<file path="src/rtl/exp_shifter_gen2.sv">
// Block-exponent normaliser: IIR-averages the FFT block exponent, shifts I/Q by the
// correction with rounding/saturation, buffers into a FIFO. Optional: SAT_COUNT_EN.

module exp_shifter_gen2_lane #(
  parameter int DW        = 16,
  parameter int MAX_SHIFT = 7
) (
  input  logic              clk,
  input  logic              rst_n,
  input  logic [DW-1:0]     x,
  input  logic signed [5:0] shift,
  output logic [DW-1:0]     y,
  output logic              clip
);
  localparam int W = DW + MAX_SHIFT + 1;
  localparam logic signed [W-1:0] MAXV = {{(W-DW+1){1'b0}}, {(DW-1){1'b1}}};
  localparam logic signed [W-1:0] MINV = {{(W-DW+1){1'b1}}, {(DW-1){1'b0}}};

  logic signed [W-1:0] xw, rnd, wide, wide_q;
  logic [5:0] mag;

  // wide intermediate so left shifts and the round-half-up add never wrap
  always_comb begin
    xw  = W'($signed(x));
    mag = 6'(-shift);
    rnd = '0;
    if (shift[5]) begin
      rnd  = W'(1) <<< (mag - 6'd1);
      wide = (xw + rnd) >>> mag;
    end else begin
      wide = xw <<< shift;
    end
  end

  always_ff @(posedge clk or negedge rst_n) begin
    if (!rst_n) begin
      wide_q <= '0;
      y      <= '0;
      clip   <= 1'b0;
    end else begin
      wide_q <= wide;
      if (wide_q > MAXV) begin
        y    <= MAXV[DW-1:0];
        clip <= 1'b1;
      end else if (wide_q < MINV) begin
        y    <= MINV[DW-1:0];
        clip <= 1'b1;
      end else begin
        y    <= wide_q[DW-1:0];
        clip <= 1'b0;
      end
    end
  end
endmodule

module exp_shifter_gen2 #(
  parameter int DATA_WIDTH      = 16,
  parameter int BIN_WIDTH       = 7,
  parameter int EXP_WIDTH       = 5,
  parameter int MAX_SHIFT       = 7,
  parameter int HEAD_ROOM       = 2,
  parameter int FRAC_BITS       = 8,
  parameter int FIFO_ADDR_WIDTH = 5,
  localparam int TU = 1 + EXP_WIDTH + BIN_WIDTH
) (
  input  logic                    clk,
  input  logic                    sync_reset_n,
  input  logic                    s_axis_tvalid,
  input  logic [2*DATA_WIDTH-1:0] s_axis_tdata,
  input  logic [TU-1:0]           s_axis_tuser,
  input  logic                    s_axis_tlast,
  output logic                    s_axis_tready,
  input  logic [3:0]              alpha_shift,
  input  logic                    bypass,
  output logic                    m_axis_tvalid,
  output logic [2*DATA_WIDTH-1:0] m_axis_tdata,
  output logic [TU-1:0]           m_axis_tuser,
  output logic                    m_axis_tlast,
  input  logic                    m_axis_tready,
  output logic                    eob_tag,
  output logic signed [5:0]       cur_shift
`ifdef SAT_COUNT_EN
  ,
  input  logic                    sat_clr,
  output logic [15:0]             sat_count
`endif
);
  localparam int STAGES    = 3;
  localparam int NUM_LANES = 2;
  localparam int AVW       = EXP_WIDTH + FRAC_BITS + 1;
  localparam int DEPTH     = 1 << FIFO_ADDR_WIDTH;

  typedef struct packed {
    logic          last;
    logic [TU-1:0] user;
  } side_t;

  logic [STAGES:0] vld_pipe;
  logic take, wr, rd;
  logic [FIFO_ADDR_WIDTH:0] count;

  assign s_axis_tready = !(count >= (FIFO_ADDR_WIDTH+1)'(DEPTH - 6));
  assign take = s_axis_tvalid & s_axis_tready;

  // stage 1: capture beat plus the block-start controls
  logic [2*DATA_WIDTH-1:0] s1_data;
  side_t s1_side, s2_side, s3_side, s4_side;
  logic s1_byp;
  logic [3:0] s1_alpha;

  // stage 2: shift computation and exponent average
  logic signed [EXP_WIDTH-1:0] exp_s;
  logic signed [AVW:0] ef, avg_base, rnd, avg_next;
  logic signed [AVW-1:0] avg;
  logic signed [6:0] s_raw, s_clamp;
  logic signed [5:0] s_new, shift_reg, s2_shift;
  logic start, primed;
  logic [NUM_LANES-1:0][DATA_WIDTH-1:0] s2_data, y;
  logic [NUM_LANES-1:0] clip;

  always_comb begin
    exp_s    = s1_side.user[BIN_WIDTH +: EXP_WIDTH];
    start    = vld_pipe[0] && (s1_side.user[BIN_WIDTH-1:0] == '0);
    ef       = (AVW+1)'(exp_s) <<< FRAC_BITS;
    avg_base = primed ? (AVW+1)'(avg) : ef;
    rnd      = (avg_base + (AVW+1)'(1 << (FRAC_BITS-1))) >>> FRAC_BITS;
    s_raw    = 7'(exp_s) - 7'(rnd) - 7'(HEAD_ROOM);
    if (s_raw > 7'(MAX_SHIFT))       s_clamp = 7'(MAX_SHIFT);
    else if (s_raw < -7'(MAX_SHIFT)) s_clamp = -7'(MAX_SHIFT);
    else                             s_clamp = s_raw;
    s_new    = s1_byp ? '0 : 6'(s_clamp);
    avg_next = avg_base + ((ef - avg_base) >>> s1_alpha);
  end

  always_ff @(posedge clk or negedge sync_reset_n) begin
    if (!sync_reset_n) begin
      vld_pipe  <= '0;
      s1_data   <= '0;
      s1_side   <= '0;
      s1_byp    <= 1'b0;
      s1_alpha  <= '0;
      avg       <= '0;
      primed    <= 1'b0;
      shift_reg <= '0;
      s2_shift  <= '0;
      s2_data   <= '0;
      s2_side   <= '0;
      s3_side   <= '0;
      s4_side   <= '0;
    end else begin
      vld_pipe <= {vld_pipe[STAGES-1:0], take};
      if (take) begin
        s1_data  <= s_axis_tdata;
        s1_side  <= '{last: s_axis_tlast, user: s_axis_tuser};
        s1_byp   <= bypass;
        s1_alpha <= (alpha_shift > 4'd8) ? 4'd8 : alpha_shift;
      end
      if (start) begin
        shift_reg <= s_new;
        avg       <= AVW'(avg_next);
        primed    <= 1'b1;
      end
      s2_shift <= start ? s_new : shift_reg;
      s2_data  <= s1_data;
      s2_side  <= s1_side;
      s3_side  <= s2_side;
      s4_side  <= s3_side;
    end
  end

  assign cur_shift = shift_reg;

  // stages 3-4: per-component shift/round then saturate; lane 1 = I, lane 0 = Q
  for (genvar l = 0; l < NUM_LANES; l++) begin : g_lane
    exp_shifter_gen2_lane #(.DW(DATA_WIDTH), .MAX_SHIFT(MAX_SHIFT)) u_lane (
      .clk   (clk),
      .rst_n (sync_reset_n),
      .x     (s2_data[l]),
      .shift (s2_shift),
      .y     (y[l]),
      .clip  (clip[l])
    );
  end

  // first-word-fall-through output FIFO
  logic [2*DATA_WIDTH+TU:0] mem [DEPTH];
  logic [FIFO_ADDR_WIDTH-1:0] wr_ptr, rd_ptr;

  assign wr = vld_pipe[STAGES];
  assign rd = m_axis_tvalid & m_axis_tready;
  assign m_axis_tvalid = (count != '0);
  assign {m_axis_tlast, m_axis_tuser, m_axis_tdata} = mem[rd_ptr];
  assign eob_tag = m_axis_tuser[TU-1];

  always_ff @(posedge clk) begin
    if (wr) mem[wr_ptr] <= {s4_side.last, s4_side.user, y};
  end

  always_ff @(posedge clk or negedge sync_reset_n) begin
    if (!sync_reset_n) begin
      wr_ptr <= '0;
      rd_ptr <= '0;
      count  <= '0;
    end else begin
      if (wr) wr_ptr <= wr_ptr + 1'b1;
      if (rd) rd_ptr <= rd_ptr + 1'b1;
      case ({wr, rd})
        2'b10:   count <= count + 1'b1;
        2'b01:   count <= count - 1'b1;
        default: count <= count;
      endcase
    end
  end

`ifdef SAT_COUNT_EN
  logic [16:0] sat_sum;
  assign sat_sum = {1'b0, sat_count} + 17'({1'b0, clip[0] & wr} + {1'b0, clip[1] & wr});

  always_ff @(posedge clk or negedge sync_reset_n) begin
    if (!sync_reset_n)   sat_count <= '0;
    else if (sat_clr)    sat_count <= '0;
    else if (sat_sum[16]) sat_count <= 16'hFFFF;
    else                 sat_count <= sat_sum[15:0];
  end
`endif
endmodule

</file>
<file path="config.mk">
export PLATFORM = ihp-sg13g2
export DESIGN_NAME = exp_shifter_gen2
export DESIGN_NICKNAME = d
export VERILOG_FILES = /design/src/rtl/exp_shifter_gen2.sv
export SDC_FILE = /design/constraint.sdc
export NUM_CORES = 2
export LEC_CHECK = 0
export BUFFER_PORTS_ARGS = -buffer_cell sg13g2_buf_2
export CORE_ASPECT_RATIO = 1.1
export CORE_MARGIN = 20
export CORE_UTILIZATION = 40
export DETAILED_ROUTE_END_ITERATION = 12
export PLACE_DENSITY = 0.55
export SLEW_MARGIN = 25
export SYNTH_ARGS = -nofsm -noshare
export SYNTH_HDL_FRONTEND = slang
export SYNTH_SLANG_ARGS = --single-unit
</file>
<file path="constraint.sdc">
create_clock -name clk -period 3.55 [get_ports clk]
set_clock_uncertainty 0.1 [all_clocks]
set_input_delay 0.355 -clock clk [delete_from_list [all_inputs] [get_ports clk]]
set_output_delay 0.355 -clock clk [all_outputs]
set_load 0.02 [all_outputs]
</file>
# ---- Word level (Yosys, flattened, before mapping)
# Memories as Yosys holds them, arrays and structs flattened.
# Index checks and enable logic that the tools add are counted.
dict set report classes {
  addsub 13
  multipliers 0
  div 0
  magnitude_cmp 8
  n_eq_ne 2
  shifts 6
  n_mux 14
  bitwise 2
  reduce_logical 5
}
# operator count
set ops {}
lappend ops {{$mux W16} 4}
lappend ops {{$add A16 B24 Y24} 2}
lappend ops {{$gt A24 B16 Y1 const B} 2}
lappend ops {{$lt A24 B16 Y1 const B} 2}
lappend ops {{$mux W24} 2}
lappend ops {{$sshl A16 B6 Y24} 2}
lappend ops {{$sshr A24 B6 Y24} 2}
lappend ops {{$sshl A2 B6 Y24 const A} 1}
lappend ops {{$mux W6} 3}
lappend ops {{$add A15 B9 Y15 const B} 1}
lappend ops {{$mux W15} 1}
lappend ops {{$sshr A15 B4 Y14} 1}
lappend ops {{$sub A13 B15 Y15} 1}
lappend ops {{$add A14 B14 Y14} 1}
lappend ops {{$pmux W6 S2} 1}
lappend ops {{$sub A6 B1 Y6 const B} 2}
lappend ops {{$add A5 B1 Y5 const B} 2}
lappend ops {{$gt A7 B4 Y1 const B} 1}
lappend ops {{$logic_not A7 Y1} 1}
lappend ops {{$lt A7 B4 Y1 const B} 1}
lappend ops {{$sub A5 B7 Y7} 1}
lappend ops {{$sub A7 B3 Y7 const B} 1}
lappend ops {{$add A6 B1 Y6 const B} 1}
lappend ops {{$ge A6 B5 Y1 const B} 1}
lappend ops {{other kinds (11)} 13}
dict set report totals {
  reg_bits 246
  latchBits 0
  ramBits 1472
  mem_bits_ro 0
  out_inout_bits 55
  word_cells 75
  mem_count 1
}
# name depth width read_ports rd_clocked_by_memory_dff write_ports line
set memory_table {}
lappend memory_table {mem 32 46 1 0 1 186} ;# logic [2*DATA_WIDTH+TU:0] mem [DEPTH];

# ---- Depth between registers and ports, before layout
dict set report logic_depth {
  depth_word 8
  depth_mapped 26
}

# ---- Modules after synthesis
# From an unflattened synthesis, not the netlist that was laid out.
dict set report unflattened {
  hier_cells 6402
  area_unflattened_um2 155461.1
}
# module instances cells_each area_per_inst_um2 seq_area_each_um2
set by_module_without_submodules {}
lappend by_module_without_submodules {exp_shifter_gen2 1 4872 136607.0 80145.7}
lappend by_module_without_submodules {exp_shifter_gen2_lane 2 765 9427.1 2008.5}

# ---- Least setup slack after synthesis
# OpenSTA, ideal clock, no wires.
dict set report synth_timing {
  path_kind {flip-flop to flip-flop}
  from {register avg[4]}
  to {register avg[9]}
  setup_ns 0.138
  arrival_ns 2.896
  t_required_ns 3.312
  path_slack_ns 0.416
  stages_incl_launch_ff 25
  n_path_buf 7
  cell_sequence {dfrbpq_1 -> buf_8 -> nor4_2 -> buf_8 -> nand3_1 -> buf_8 -> and3_2 -> buf_8 -> or3_1 -> and3_2 -> buf_8 -> nor4_2 -> or3_1 -> a221oi_1 -> or3_1 -> buf_2 -> nor4_1 -> nor4_1 -> nor4_2 -> or3_1 -> buf_8 -> xor2_1 -> xnor2_1 -> nor3_1 -> a221oi_1}
}
dict set report synth_between {
  elab_chain_cells 4
}
# element line
set synth_rtl {}
lappend synth_rtl {{start, declared} 114} ;# logic signed [AVW-1:0] avg;
lappend synth_rtl {{start signal, assigned} 160} ;# avg <= AVW'(avg_next);
lappend synth_rtl {{$mux W15 *} 125} ;# avg_base = primed ? (AVW+1)'(avg) : ef;
lappend synth_rtl {{$sub A13 B15 Y15} 132} ;# avg_next = avg_base + ((ef - avg_base) >>> s1_alpha);
lappend synth_rtl {{$sshr A15 B4 Y14} 132}
lappend synth_rtl {{$add A14 B14 Y14 *} 132}
# Every way passes the cells marked *; elsewhere a longest branch is shown, timed or not.
# A chain may end at the register's enable or synchronous reset.

# ---- Final worst setup path
dict set report layout_timing {
  from {register avg[2]}
  to {register avg[12]}
}
# The elaborated chain is that of the path after synthesis.

==> metrics.txt <==
Ports 110; Die Area 0.423 sq mm; Final nets 7,915; hold-critical path depth 0; Peak VDD IR 0.0154 V; largest net degree at the start of global routing 17; RD Place Congestion 0.482; Worst setup startpoint avg[2]$_DFFE_PN0P_; Clk Latency, worst-skew pair 0.46 ns; CTS clk-pin slew, worst paths 0.03 ns; cell row count 168; vias per std cell 6.27; first-pass GRT wire length 444,000 um; Clock Path Buffers 4; Clock Tree Root buf_16; Routed Antenna Nets 0; die height 680 um; hpwl dp 227,000 um; R2R depth 20; Iteration-0 DRC Markers 2,064; Tot Pwr 77.1 mW; Starting Density 40.4%; Worst Path Max Fanout 8; CP Launch Type flop; count leader, synth dfrbpq_1; total global-route track usage 9.12%; critical hold path startpoint s3_side[2]$_DFF_PN0_; Yosys top cell by area dfrbpq_1; Tapcells 0; fmax 297 MHz; initial antenna violation count 2; syn avg cell area 25.8 sq um; top_reg_cell synth dfrbpq_1; power density over the cells 440 mW/mm^2; failing checks max-fanout violations; main area contributors after synthesis dfrbpq_1, mux2_1, mux4_1; max_slew headroom 56.3%; max-fanout violation count 2; fill cell count 19,942; CP max-delay cell or4_2; run status finished, violations left; Critical Path RT 3.77 ns; Pleak 13,300 nW; Core Area 0.369 sq mm; cell count after synthesis 5,792; final wirelength 306,000 um; drt first pass iters 5; kind of end point of the critical path flop; CP Class reg -> reg; Unique masters post-synth 39; Slew @ Worst Pin 1.10 ns; crit path cell chain buf_2, or4_2, buf_1, o21ai_1, nand3_1, a221oi_1, nand2b_1, o21ai_1, nor3_2, a22oi_1, buf_1, a21oi_1, nor4_2, nor4_2, nor4_2, or3_2, a221oi_1, nor2_2, or4_1, nand3_1; vias in the first global route 53,877; # clock sinks 1,716; number of synthesized register bits 1,716; synth warn 1; post-synthesis sequential area ratio 56.4%; # DRC 0; gr ovfl total 0; Crit path largest cell delay 0.31 ns; Die W 622 um; max cap viols 0; P&R area growth vs syn 17.6%; DR WL/cell 38.9 um; Syn Std Cell Area 0.149 sq mm; final hold vios 0; RR Startpoint avg[2]$_DFFE_PN0P_; Commonest cells post-synth dfrbpq_1, mux2_1, buf_1; H-tree Lvls 5; Hold WS 0.0873 ns; share of cells above drive strength 1 7.08%; # port buffers 109; Synth top area share 56.4%; crit path time final 3.37 ns; CTS tree built; Final Max Tran Viols 0; Arr. time, crit path 3.59 ns; Tcrit/Tclk final 94.8%; Vias 49,325; Final setup viols 0; worst hold path class reg -> reg; number of CTS-inserted buffers 264; most used cell, CP nor4_2
-- stage by stage --
stage	cells	TNS (ns)	setup slack (ns)	utilization (%)	cell area, sq um
finish	7870	0	0.184	47.5	175000
CTS	7843	0	0.0439	47.4	175000
detailed placement	7513	0	0.0718	43.8	162000
floorplan	7263	0	0.416	-	160000
global placement	7513	0	0.0227	43.8	162000
global route	7869	-0.0351	-0.0323	47.5	175000
-- area by class of cell --
type / count / area [sq um] / area share [%]
Antenna cell: 1 / 5.44 / 0.00310
Clock buffer: 273 / 12400 / 7.06
Clock inverter: 2 / 14.5 / 0.00827
Inverter: 67 / 367 / 0.209
Multi-Input combinational cell: 3299 / 59200 / 33.7
Sequential cell: 1716 / 84100 / 47.9
Tie cell: 1472 / 10700 / 6.09
Timing Repair Buffer: 1040 / 8770 / 5.00
-- critical path, delay by kind of cell (launching register included) --
kind                   cells  cell delay (ns)
AOI/OAI and AO/OA          6             0.96
buffers and inverters      3             0.33
DFF                        1             0.18
and+or+nand+nor           11             1.68
-- path summary, 6_finish.rpt --
kind	endpoint	slack, ns
worst max register to register	avg[12]$_DFFE_PN0P_	0.18
worst min register to register	s4_side[2]$_DFF_PN0_	0.09
worst min-delay path	s4_side[2]$_DFF_PN0_	0.09
max in group asynchronous	s3_side[11]$_DFF_PN0_	1.97
min in group asynchronous	s2_data[9]$_DFF_PN0_	0.46
worst max-delay path	avg[12]$_DFFE_PN0P_	0.18
-- routing by layer --
metal	vias to the layer above	wire (um)	global-route usage (%)
Metal1	25589	-	-
Metal2	23150	160000	21.4
Metal3	576	142000	15.6
Metal4	10	3670	0.0425
Metal5	-	45	0
-- layout by cell type (no fill, tap or decap), types with 7 or more instances in the layout --
master            n
dfrbpq_1       1715
mux2_1         1633
tiehi          1472
buf_1           740
mux4_1          475
buf_16          273
nor2_1          225
buf_2           213
o21ai_1         170
nand2_1         158
a21oi_1         138
xnor2_1          67
inv_1            66
dlygate4sd3_1    55
nand3_1          52
nor3_1           43
a21o_1           35
nand2b_1         35
a221oi_1         31
or2_1            28
and2_1           28
a22oi_1          28
nor2b_1          22
xor2_1           22
nand4_1          21
buf_4            21
nor4_1           17
nor4_2           13
or3_1            12
buf_8            11
or4_1             8
and3_1            7
-- cell families (layout without fill, tap and decap cells) --
family                 after synthesis  count (layout)  synth area share [%]
multiplexers                      2108            2108                  32.0
flip-flops                        1716            1716                  56.4
buffers and inverters              776            1382                  4.04
AND/OR/NAND/NOR                    695             695                  4.01
AO/OA/AOI/OAI                      407             407                  2.72
XOR/XNOR                            89              89                 0.866
other                                1            1473               0.00487
-- power breakdown --
| group | total, mW | switching (mW) | internal, mW |
|---|---|---|---|
| Sequential | 37.9 | 2.67 | 35.2 |
| Combinational | 22.1 | 9.89 | 12.3 |
| Clock | 17.1 | 5.91 | 11.2 |
| Total | 77.1 | 18.5 | 58.6 |
-- sequential cells by signal (all words and copies together) (netlist names), 4 cells and up --
name / flops
s3_side: 14
s4_side: 14
s2_shift: 4
s2_data: 32
s1_alpha: 4
ef: 5
count: 6
rd_ptr: 5
g_lane.u_lane.y: 32
s2_side: 14
mem: 1472
wr_ptr: 5
avg: 14
s1_data: 32
g_lane.u_lane.wide_q: 48
s1_side: 9
vld_pipe: 4
-- timing repair --
action | CTS | global route
setup endpoints to repair | 0 | 7
setup buffers | 0 | 26
hold buffers | 55 | 0
endpoints found under the hold margin | 57 | 0
gates resized for setup | 0 | 22
Note: power is estimated with default switching activity, not from simulation.
